File: src/rtl/rr_decoder_arbiter.sv
// rr_decoder_arbiter: round-robin arbiter that shares the decoder_3to8 select path
// among 8 level-sensitive requesters. It drives the decoder address (gnt_idx) and
// enable (gnt_valid), holds each grant while its request stays high, and always
// leaves one idle cycle between grants.
// Optional feature macro: ARB_TIMEOUT_EN (forced release after MAX_HOLD grant cycles).

// Per-requester slice. It flags requests at or above the priority pointer and
// decodes this lane's one-hot grant bit.
module rr_arb_lane #(
  parameter int LANE = 0
) (
  input  logic       req_i,
  input  logic [2:0] ptr_i,
  input  logic       gnt_valid_i,
  input  logic [2:0] gnt_idx_i,
  output logic       hi_o,
  output logic       gnt_o
);
  localparam logic [2:0] LaneIdx = 3'(LANE);

  // Requests at or above ptr outrank the wrapped-around ones.
  assign hi_o  = req_i && (LaneIdx >= ptr_i);
  // Grant bit decoded purely from registered state, so it cannot glitch on req.
  assign gnt_o = gnt_valid_i && (gnt_idx_i == LaneIdx);
endmodule

module rr_decoder_arbiter #(
  parameter int MAX_HOLD = 16
) (
  input  logic       clk,
  input  logic       rst,
  input  logic [7:0] req,
  output logic [2:0] gnt_idx,
  output logic       gnt_valid,
  output logic [7:0] gnt,
  output logic       timeout_pulse
);
  localparam int NUM_REQ = 8;
  localparam logic [7:0] HoldMax = 8'(MAX_HOLD - 1);

  typedef enum logic [1:0] {
    IDLE  = 2'd0,
    GRANT = 2'd1,
    GAP   = 2'd2
  } state_t;

  state_t     state_q, state_d;
  logic [2:0] gnt_idx_q, gnt_idx_d;
  logic       gnt_valid_q, gnt_valid_d;
  logic [2:0] ptr_q, ptr_d;
  logic [7:0] hold_q, hold_d;

  logic [NUM_REQ-1:0] hi;
  logic               win_found;
  logic [2:0]         win_idx;
  logic               req_held;
  logic               to_hit;

  // One lane per requester: priority masking and grant decode.
  for (genvar i = 0; i < NUM_REQ; i++) begin : g_lane
    rr_arb_lane #(.LANE(i)) u_lane (
      .req_i       (req[i]),
      .ptr_i       (ptr_q),
      .gnt_valid_i (gnt_valid_q),
      .gnt_idx_i   (gnt_idx_q),
      .hi_o        (hi[i]),
      .gnt_o       (gnt[i])
    );
  end

  // Rotating priority pick: lowest request at/above ptr, else lowest overall (wrap).
  always_comb begin
    win_found = 1'b0;
    win_idx   = 3'd0;
    for (int i = NUM_REQ - 1; i >= 0; i--) begin
      if (req[i]) begin
        win_found = 1'b1;
        win_idx   = 3'(i);
      end
    end
    for (int i = NUM_REQ - 1; i >= 0; i--) begin
      if (hi[i]) win_idx = 3'(i);
    end
  end

  assign req_held = req[gnt_idx_q];

`ifdef ARB_TIMEOUT_EN
  logic timeout_q, timeout_d;

  assign to_hit = (hold_q == HoldMax);

  // Pulse only for a genuine forced release; a request dropping on the same
  // edge counts as a normal release.
  always_comb begin
    timeout_d = 1'b0;
    if (state_q == GRANT && to_hit && req_held) timeout_d = 1'b1;
  end

  // Timeout pulse register, high for the first GAP cycle after a forced release.
  always_ff @(posedge clk or posedge rst) begin
    if (rst) timeout_q <= 1'b0;
    else     timeout_q <= timeout_d;
  end

  assign timeout_pulse = timeout_q;
`else
  assign to_hit        = 1'b0;
  assign timeout_pulse = 1'b0;
`endif

  // Next-state and grant register updates for IDLE/GRANT/GAP.
  always_comb begin
    state_d     = state_q;
    gnt_idx_d   = gnt_idx_q;
    gnt_valid_d = gnt_valid_q;
    ptr_d       = ptr_q;
    hold_d      = hold_q;
    unique case (state_q)
      IDLE, GAP: begin
        if (win_found) begin
          state_d     = GRANT;
          gnt_idx_d   = win_idx;
          gnt_valid_d = 1'b1;
          hold_d      = 8'd0;
        end else begin
          state_d     = IDLE;
          gnt_valid_d = 1'b0;
        end
      end
      GRANT: begin
        if (!req_held || to_hit) begin
          // Released requester drops to lowest priority; idx wraps 7 -> 0.
          state_d     = GAP;
          gnt_valid_d = 1'b0;
          ptr_d       = gnt_idx_q + 3'd1;
        end else if (hold_q != HoldMax) begin
          hold_d = hold_q + 8'd1;
        end
      end
      default: begin
        state_d     = IDLE;
        gnt_valid_d = 1'b0;
      end
    endcase
  end

  // State and grant registers; reset clears the enable asynchronously.
  always_ff @(posedge clk or posedge rst) begin
    if (rst) begin
      state_q     <= IDLE;
      gnt_idx_q   <= 3'd0;
      gnt_valid_q <= 1'b0;
      ptr_q       <= 3'd0;
      hold_q      <= 8'd0;
    end else begin
      state_q     <= state_d;
      gnt_idx_q   <= gnt_idx_d;
      gnt_valid_q <= gnt_valid_d;
      ptr_q       <= ptr_d;
      hold_q      <= hold_d;
    end
  end

  assign gnt_idx   = gnt_idx_q;
  assign gnt_valid = gnt_valid_q;
endmodule

File: config.mk
export PLATFORM = asap7
export DESIGN_NAME = rr_decoder_arbiter
export DESIGN_NICKNAME = d
export VERILOG_FILES = /design/src/rtl/rr_decoder_arbiter.sv
export SDC_FILE = /design/constraint.sdc
export NUM_CORES = 1
export LEC_CHECK = 0
export BUFFER_PORTS_ARGS = -buffer_cell BUFx2_ASAP7_75t_R
export CAP_MARGIN = 30
export CORE_MARGIN = 2.5
export CORE_UTILIZATION = 35
export CORNER = BC
export DETAILED_ROUTE_END_ITERATION = 16
export PLACE_DENSITY = 0.56
export SKIP_CTS_REPAIR_TIMING = 1
export SLEW_MARGIN = 20
export SYNTH_ARGS = -nofsm -noshare
export SYNTH_HDL_FRONTEND = slang
export SYNTH_SLANG_ARGS = --single-unit
File: constraint.sdc
# times in ps, capacitances in fF
create_clock -name clk -period 240 [get_ports clk]
set_clock_uncertainty 20 [all_clocks]
set_input_delay 0 -clock clk [delete_from_list [all_inputs] [get_ports clk]]
set_output_delay 0 -clock clk [all_outputs]
set_load 1 [all_outputs]
## Yosys cells after proc, flatten, opt, wreduce, memory -nomap -nowiden

Index checks and enable logic that the tools add are counted.

| operators by class | value |
|---|---|
| add/subtract/negate cells | 1 |
| multiply operators | 0 |
| div/mod/pow operators | 0 |
| $lt $le $gt $ge | 8 |
| equal/unequal tests | 10 |
| shift operators | 0 |
| multiplexer cells | 31 |
| bitwise logic cells | 1 |
| reduce and logical (&&, ||, !) cells | 20 |

Operators by type and width:

| kind | number |
|---|---|
| 3-bit 2-to-1 mux | 15 |
| 1-bit logical AND | 15 |
| 3-bit equality test (second input constant) | 4 |
| 1-bit 2-to-1 mux | 12 |
| 3-bit >= comparator (first input constant) | 3 |
| 3-bit by 2-bit equality test with 1-bit output (second input constant) | 2 |
| 1-bit by 3-bit >= comparator with 1-bit output (first input constant) | 2 |
| 2-bit by 3-bit >= comparator with 1-bit output (first input constant) | 2 |
| 3-bit by 4-bit less-than comparator with 1-bit output (second input constant) | 1 |
| 2-bit one-hot mux with 2 select lines | 1 |
| 2-bit AND reduction | 2 |
| 3-bit by 1-bit adder with 3-bit output (second input constant) | 1 |
| 1-bit binary-select mux with 3-bit select | 1 |
| 3-bit by 1-bit equality test with 1-bit output (second input constant) | 1 |
| 3-bit logical NOT | 1 |
| 2-bit by 1-bit equality test with 1-bit output (second input constant) | 1 |
| 2-bit equality test (second input constant) | 1 |
| 2-bit logical NOT | 1 |
| 2-bit 2-to-1 mux | 1 |
| 2-bit inequality test (second input constant) | 1 |
| 1-bit one-hot mux with 2 select lines | 1 |
| 2-bit OR reduction | 1 |
| 1-bit inverter | 1 |

| word-level totals | value |
|---|---|
| register bits after elaboration | 9 |
| bits in latches | 0 |
| bits in writable memories | 0 |
| ROM bits | 0 |
| output and inout port bits | 13 |
| word-level logic and storage cells | 75 |
| memories kept | 0 |

## Logic depth before layout (Yosys ltp)

Gate-level depths: netlist of the first run.

| depth | value |
|---|---|
| word-level depth | 15 |
| gate-level depth with buffers | 6 |

## Cells and area by module

A second synthesis of the first run with hierarchy kept.

| unflattened totals | value |
|---|---|
| cell total of the unflattened synthesis | 124 |
| area, all modules | 12.918 um^2 |

Modules (own cells, without submodules):

| module | instances | cells each | area each (um^2) | seq. area each (um^2) |
|---|---|---|---|---|
| rr_decoder_arbiter | 1 | 85 | 10.031 | 3.033 |
| rr_arb_lane at g_lane[0].u_lane | 1 | 8 | 0.496 | 0.000 |
| rr_arb_lane at g_lane[2].u_lane | 1 | 5 | 0.423 | 0.000 |
| rr_arb_lane at g_lane[4].u_lane | 1 | 5 | 0.408 | 0.000 |
| rr_arb_lane at g_lane[1].u_lane | 1 | 6 | 0.379 | 0.000 |
| rr_arb_lane at g_lane[6].u_lane | 1 | 5 | 0.379 | 0.000 |
| rr_arb_lane at g_lane[5].u_lane | 1 | 4 | 0.321 | 0.000 |
| rr_arb_lane at g_lane[3].u_lane | 1 | 4 | 0.292 | 0.000 |
| rr_arb_lane at g_lane[7].u_lane | 1 | 2 | 0.190 | 0.000 |

## Worst setup path after synthesis of the first run

Ideal clock, no wire load.

| timing path | value |
|---|---|
| path kind | reg2reg |
| start point | register gnt_idx_q[0], in the netlist gnt_idx[0] |
| end point | register ptr_q[0] |
| setup time | 14.7 ps |
| arrival time | 160.5 ps |
| data required time | 205.3 ps |
| setup slack | 44.9 ps |
| cell stages (with the launch flop) | 6 |
| buffers on the path | 1 |
| period minus slack after synthesis | 195.1 ps |
| cells stage by stage | DFFASRHQNx1 -> BUFx3 -> OR4x1 -> OA211x2 -> AOI21x1 -> OA21x2 |

| between the ends | value |
|---|---|
| word-level cells in the longest chain between the ends | 4 |
| elaborated cells on any way between the ends | 5 |
| those cells by class | add/sub (1); mux (2); bitwise (1); reduce/logical (1) |

Ends and longest elaborated chain:

| element | RTL line | text |
|---|---|---|
| from (decl) | 48 | `logic [2:0] gnt_idx_q, gnt_idx_d;` |
| from (signal assigned) | 158 | `gnt_idx_q <= gnt_idx_d;` |
| 1-bit binary-select mux with 3-bit select | 86 | `assign req_held = req[gnt_idx_q];` |
| 1-bit 2-to-1 mux (implied by the code) | 86 |  |
| 1-bit inverter (no line) | n/a |  |
| 2-bit AND reduction (no line) | n/a |  |
| to (signal assigned) | 160 | `ptr_q <= ptr_d;` |
| to (decl) | 50 | `logic [2:0] ptr_q, ptr_d;` |

Parallel ways exist; a longest one is shown, timed or not. The select of a mux whose other input is x is not followed.
A chain may end at the register's enable or synchronous reset.

## Final worst setup path of the first run

| timing path | value |
|---|---|
| start point | register gnt_idx_q[0], in the netlist gnt_idx[0] |
| end point | register ptr_q[2] |

The elaborated chain is that of the path after synthesis.

==> flow_summary.yaml, run 1 <==
run_status:
  status: "complete, but fails checks"
  violations: "hold timing"
synthesis:
  synth_ff_type: "DFFASRHQNx1"
  netlist_top_cells_count: "INVx1 (10), BUFx2 (9), AND3x1 (8), AO21x1 (8), DFFASRHQNx1 (8)"
  ys_top_cells_by_area: "DFFASRHQNx1 (24%), AO221x1 (6.9%), AND3x1 (5.5%)"
  synth_top_area_cell: "DFFASRHQNx1"
  yosysMostFrequentCell: "INVx1"
  syn_inst: 111
  synth_area_um2: 12.74
  netlist-cell-type-count: 29
  yosysSeqAreaShare: 0.2380
  synth-async-reset-ratio: 1.000
  ys_ff_latch: 8
  netlist.area_leader.share: 0.2380
  synth_area_per_cell_um2: 0.1148
  ys_warn_count: 1
drt:
  drcViolationCount: 0
  routed_wl_um: 316
  vias_per_cell: 6.194
  postRouteAntennaNets: 0
  drtPass1Iterations: 3
  route.vias.total: 1115
  wl_per_cell_um: 1.756
  drtIter0Drc: 31
power:
  leakage_nw: 8.068
  p_per_area_mw_per_mm2: 33960
  ir_worst_vdd_uv: 5205
job:
  cap_violations: 0
clocking:
  path_clk_slew_ps: 11
  clock_latency_ps: 28
  cts_buffers: 3
  clk_path_buf_depth: 2
  cts_sinks: 8
  cts-root-buf: "BUFx2"
  htreeDepth: 1
  cts_tree: "built"
layout:
  design_area_um2: 15.59
  n_antenna_cell: 0
  synthToLayoutAreaGrowth_pct: 22.31
  final_cell_count_no_fill: 180
  fin_nets: 150
  drive_gt1_frac: 0.4493
timing:
  slew_violations: 0
  timing.setup.tns_ps: 0
  min_period_over_period: 0.8933
  tightest_slew_ps: 73.06
  relSlewSlack: 0.7717
  finalWorstPathRequiredPeriod_ps: 214.4
  finalHoldViolCount: 1
  timing.final.ws_setup_ps: 25.61
  fmax_mhz: 4664
  finalSetupViolCount: 0
  rsz0062_at_grt: "false"
  whs_ps: -1.264
floorplan:
  die_w_um: 11.03
  dieArea_um2: 121.7
  core_um2: 33.99
  boundaryPins: 23
  rows: 21
  die_h_um: 11.03
  start_util: 0.3749
worst_setup_path:
  required_ps: 234
  cp-end-kind: "flip-flop"
  cp-start-kind: "flip-flop"
  critical_path_class: "reg2reg"
  crit_arrival_ps: 209
  path_cells: "OR2x2 > OR3x1 > OA211x2 > AOI21x1 > OA21x2"
  cp_max_fo: 8
  crit_slowest_cell: "DFFASRHQNx1"
  slowest_delay_ps: 63
place:
  io_buffers: 21
  gp_congestion: 0.4713
  dpl_cell_area_um2: 14.86
  place.detailed.hpwl_um: 260.4
  pre_cts_slack_ps: 28.28
  dp.cells: 170
worst_hold_path:
  hp-class: "in2reg"
global_route:
  grt.overflow.total: 0
  grt_pass1_vias: 973
  grt_pass1_wl_um: 501
  grt_max_degree: 10
  grt_util_all_layers: 0.03116
-- layout by cell type (no fill, tap or decap) --
master,synthesis,layout
OR2x2,6,6
AO211x2,1,1
INVx1,10,10
AO221x1,6,6
OA211x2,6,6
AO21x1,8,8
OA21x2,6,6
AOI211x1,1,1
NAND2x1,6,6
OR3x4,1,1
INVx2,2,2
AND4x2,1,1
AND4x1,1,1
TIELOx1,1,1
BUFx3,3,3
AND3x1,8,8
OR3x1,4,4
TIEHIx1,1,8
NOR2x1,6,6
AND2x2,3,3
AOI21x1,2,2
BUFx2,9,31
INVx8,1,1
OAI21x1,2,2
AO221x2,1,1
AOI22x1,1,1
OR4x1,4,4
DFFASRHQNx1,8,8
-- worst max-delay path: cells and delay by family, from the launching register on --
kind,cells,cell delay [ps]
AO/OA/AOI/OAI,3,68
flip-flops,1,63
AND/OR/NAND/NOR,2,47
-- cell families after synthesis --
kind of cell	count (synthesis)	share of synthesized area
buf+inv	27	0.1499
compound gates	34	0.3192
simple gates	40	0.2860
other cells	2	0.006865
flops	8	0.2380
-- power breakdown --
group / internal (W) / switching, W
registers: 0.0000899 / 0.0000561
logic: 0.000187 / 0.000163
clock network: 0.0000167 / 0.0000167
total: 0.000294 / 0.000236
-- flip-flops by register name, summed over array words and instances, names as in the netlist --
name       flops
gnt_idx        3
gnt_valid      1
ptr_q          3
state_q        1
-- layer usage --
metal	GRT usage	wire, µm	vias up
M1	-	-	431
M2	0.06305	112	594
M3	0.05988	153	74
M4	0.01404	35	16
M5	0.01533	13	0
M6	0	0	0
M7	0	0	-
-- final timing paths --
check / startpoint / end / slack [ps] / depth (start not counted)
setup / recovery: gnt_idx[0] / ptr_q[2] / 26 / 5
hold / removal: req[2] / gnt_idx[0] / -1 / 4
setup reg to reg: gnt_idx[0] / ptr_q[2] / 26 / 5
hold reg to reg: state_q[1] / gnt_valid / 38 / 2
max in group asynchronous: rst / state_q[1] / 186 / 6
min in group asynchronous: rst / gnt_idx[2] / 1 / 6
-- layout make-up --
type	count	area, µm²
timing repair buffer	31	2.304
fill	187	18.40
clock buffer	3	0.2187
tap	42	1.225
tie	9	0.3937
sequential	8	3.033
inverter	13	0.6998
multi-input combinational	74	7.713
-- per-stage QoR --
| step | util | total power (W) |
|---|---|---|
| after global routing | 0.4586 | 0.0005525 |
| after global placement | 0.4372 | 0.0004938 |
| after floorplan | - | 0.0004512 |
| final | 0.4586 | 0.0005294 |
| after CTS | 0.4436 | 0.0005265 |
| after detailed placement | 0.4372 | 0.0004927 |
(Power assumes the default switching activity.)
==> run 2: changes to the inputs <==
--- a/config.mk
+++ b/config.mk
@@ -13,7 +13,8 @@
 export DETAILED_ROUTE_END_ITERATION = 16
 export PLACE_DENSITY = 0.56
 export SKIP_CTS_REPAIR_TIMING = 1
-export SLEW_MARGIN = 20
 export SYNTH_ARGS = -nofsm -noshare
 export SYNTH_HDL_FRONTEND = slang
+export SYNTH_HIERARCHICAL = 1
+export SYNTH_MINIMUM_KEEP_SIZE = 0
 export SYNTH_SLANG_ARGS = --single-unit
==> flow_summary.yaml, run 2 <==
worst_setup_path:
  startpoint: "gnt_idx[1]"
  cp_max_fo: 9
  required_ps: 220
  ff2ff_path_depth: 8
  crit_arrival_ps: 193
  critical_path_class: "reg2out"
  cp-end-kind: "output port"
  cp-start-kind: "flip-flop"
  reg2reg_from: "ptr_q[2]"
  reg2reg_slack_ps: 29
drt:
  vias_per_cell: 5.732
  postRouteAntennaNets: 0
  route.vias.total: 1175
  wl_m2_um: 116
  dr_wl_m3_um: 166
  m4_length_um: 35
  routed_wl_um: 328
  top_layer: "M5"
  wl_per_cell_um: 1.600
  drtPass1Iterations: 2
  drcViolationCount: 0
  drtIter0Drc: 32
synthesis:
  netlist_top_cells_count: "INVx1 (40), AND4x2 (10), DFFASRHQNx1 (8), NAND2x1 (8)"
  yosysMostFrequentCell: "INVx1"
  syn_inst: 124
  synth_top_area_cell: "DFFASRHQNx1"
  ys_top_cells_by_area: "DFFASRHQNx1 (23%), INVx1 (14%), AND4x2 (9.0%)"
  ys_ff_latch: 8
  netlist-cell-type-count: 30
  synth_area_per_cell_um2: 0.1042
  synth_ff_type: "DFFASRHQNx1"
  synth-async-reset-ratio: 1.000
  yosysSeqAreaShare: 0.2348
  netlist.area_leader.share: 0.2348
  ys_warn_count: 40
  synth_area_um2: 12.92
timing:
  timing.setup.tns_ps: 0
  min_period_over_period: 0.8870
  relSlewSlack: 0.8055
  finalWorstPathRequiredPeriod_ps: 212.9
  fmax_mhz: 4698
  finalSetupViolCount: 0
  finalHoldViolCount: 1
  whs_ps: -0.4585
  rsz0062_at_grt: "false"
  tightest_slew_ps: 62.23
  slew_violations: 0
clocking:
  cts_tree: "built"
  clk_path_buf_depth: 2
  cts_buffers: 3
  path_clk_slew_ps: 12
  cts_sinks: 8
  htreeDepth: 1
  cts-root-buf: "BUFx2"
  clock_latency_ps: 28
layout:
  synthToLayoutAreaGrowth_pct: 29.12
  final_common_cell: "INVx1"
  multi_input_area_um2: 7.509
  drive_gt1_frac: 0.4049
  register_area_um2: 3.033
  finalCoreUtilization: 0.4908
  design_area_um2: 16.68
  num-fill-cells: 183
  final_cell_mix: "INVx1 (40), BUFx2 (33), AND4x2 (10)"
  n_antenna_cell: 0
  final_cell_count_no_fill: 205
  fin_nets: 175
power:
  p_per_area_mw_per_mm2: 33160
  p_clk_frac: 0.061
  power_w: 0.0005531
  netSwitchingPower_w: 0.0002520
  leakage_nw: 8.911
  combPwrFrac: 0.723
  ir_worst_vdd_uv: 6753
  p_int_w: 0.0003011
  switching_share: 0.4556
  sequentialPowerShare: 0.216
run_status:
  violations: "hold timing"
  status: "complete, but fails checks"
place:
  dpl_cell_area_um2: 15.80
  gp_congestion: 0.4590
  dp.cells: 193
  place.detailed.hpwl_um: 272.2
  io_buffers: 21
worst_hold_path:
  hp-class: "in2reg"
  min_from: "req[1]"
  whs_path_depth: 5
global_route:
  grt_pass1_vias: 1045
  grt_max_degree: 12
  grt_util_all_layers: 0.03205
  grt_pass1_wl_um: 507
  grt.overflow.total: 0
floorplan:
  dieArea_um2: 122.7
  rows: 21
  die_h_um: 11.08
  core_um2: 33.99
  boundaryPins: 23
  die_w_um: 11.08
  start_util: 0.3801
job:
  cap_violations: 0
## run 2: power by group through the flow
stage,logic (W),registers (W),clock network (W)
6_report,0.000400,0.000119,0.0000338
3_5_place_dp,0.000392,0.000119,0
4_1_cts,0.000391,0.000119,0.0000344
2_1_floorplan,0.000337,0.000108,0
5_1_grt,0.000422,0.000121,0.0000357
3_3_place_gp,0.000387,0.000120,0
## run 2: per-stage QoR
stage               hold WS (ps)  setup WS, ps
floorplan                 -22.73         44.80
global placement          -9.882         41.97
detailed placement        -9.502         40.99
CTS                       -38.07         27.00
global route              0.1611         19.15
finish                   -0.4585         27.13
## run 2: cell families (layout without fill, tap and decap cells)
| family | after synthesis | count (layout) | synth area share |
|---|---|---|---|
| buffers and inverters | 45 | 77 | 0.1772 |
| and+or+nand+nor | 41 | 41 | 0.3138 |
| AOI/OAI and AO/OA | 28 | 28 | 0.2675 |
| DFF | 8 | 8 | 0.2348 |
| other | 2 | 9 | 0.006772 |
## run 2: routing by layer
metal	global-route usage	vias up
M5	0.009333	0
M2	0.06370	622
M3	0.06429	58
M6	0	0
M4	0.01862	17
M1	-	478
M7	0	-
## run 2: worst max-delay path, cell delays in order (launching register included)
cell,delay (ps)
DFFASRHQNx1,65
BUFx3,26
INVx1,21
INVx1,11
AND4x2,25
BUFx2,14
## run 2: final timing paths
check                              to
setup / recovery               gnt[5]
hold / removal             gnt_idx[0]
setup reg to reg           gnt_idx[1]
hold reg to reg            state_q[0]
max in group asynchronous  gnt_idx[0]
min in group asynchronous  state_q[1]
## run 2: layout make-up
type | instances | share of cell area
Clock buffer | 3 | 0.01311
Inverter | 41 | 0.1110
Multi-Input combinational cell | 69 | 0.4502
Sequential cell | 8 | 0.1818
Tap cell | 42 | 0.07343
Tie cell | 9 | 0.02360
Timing Repair Buffer | 33 | 0.1469
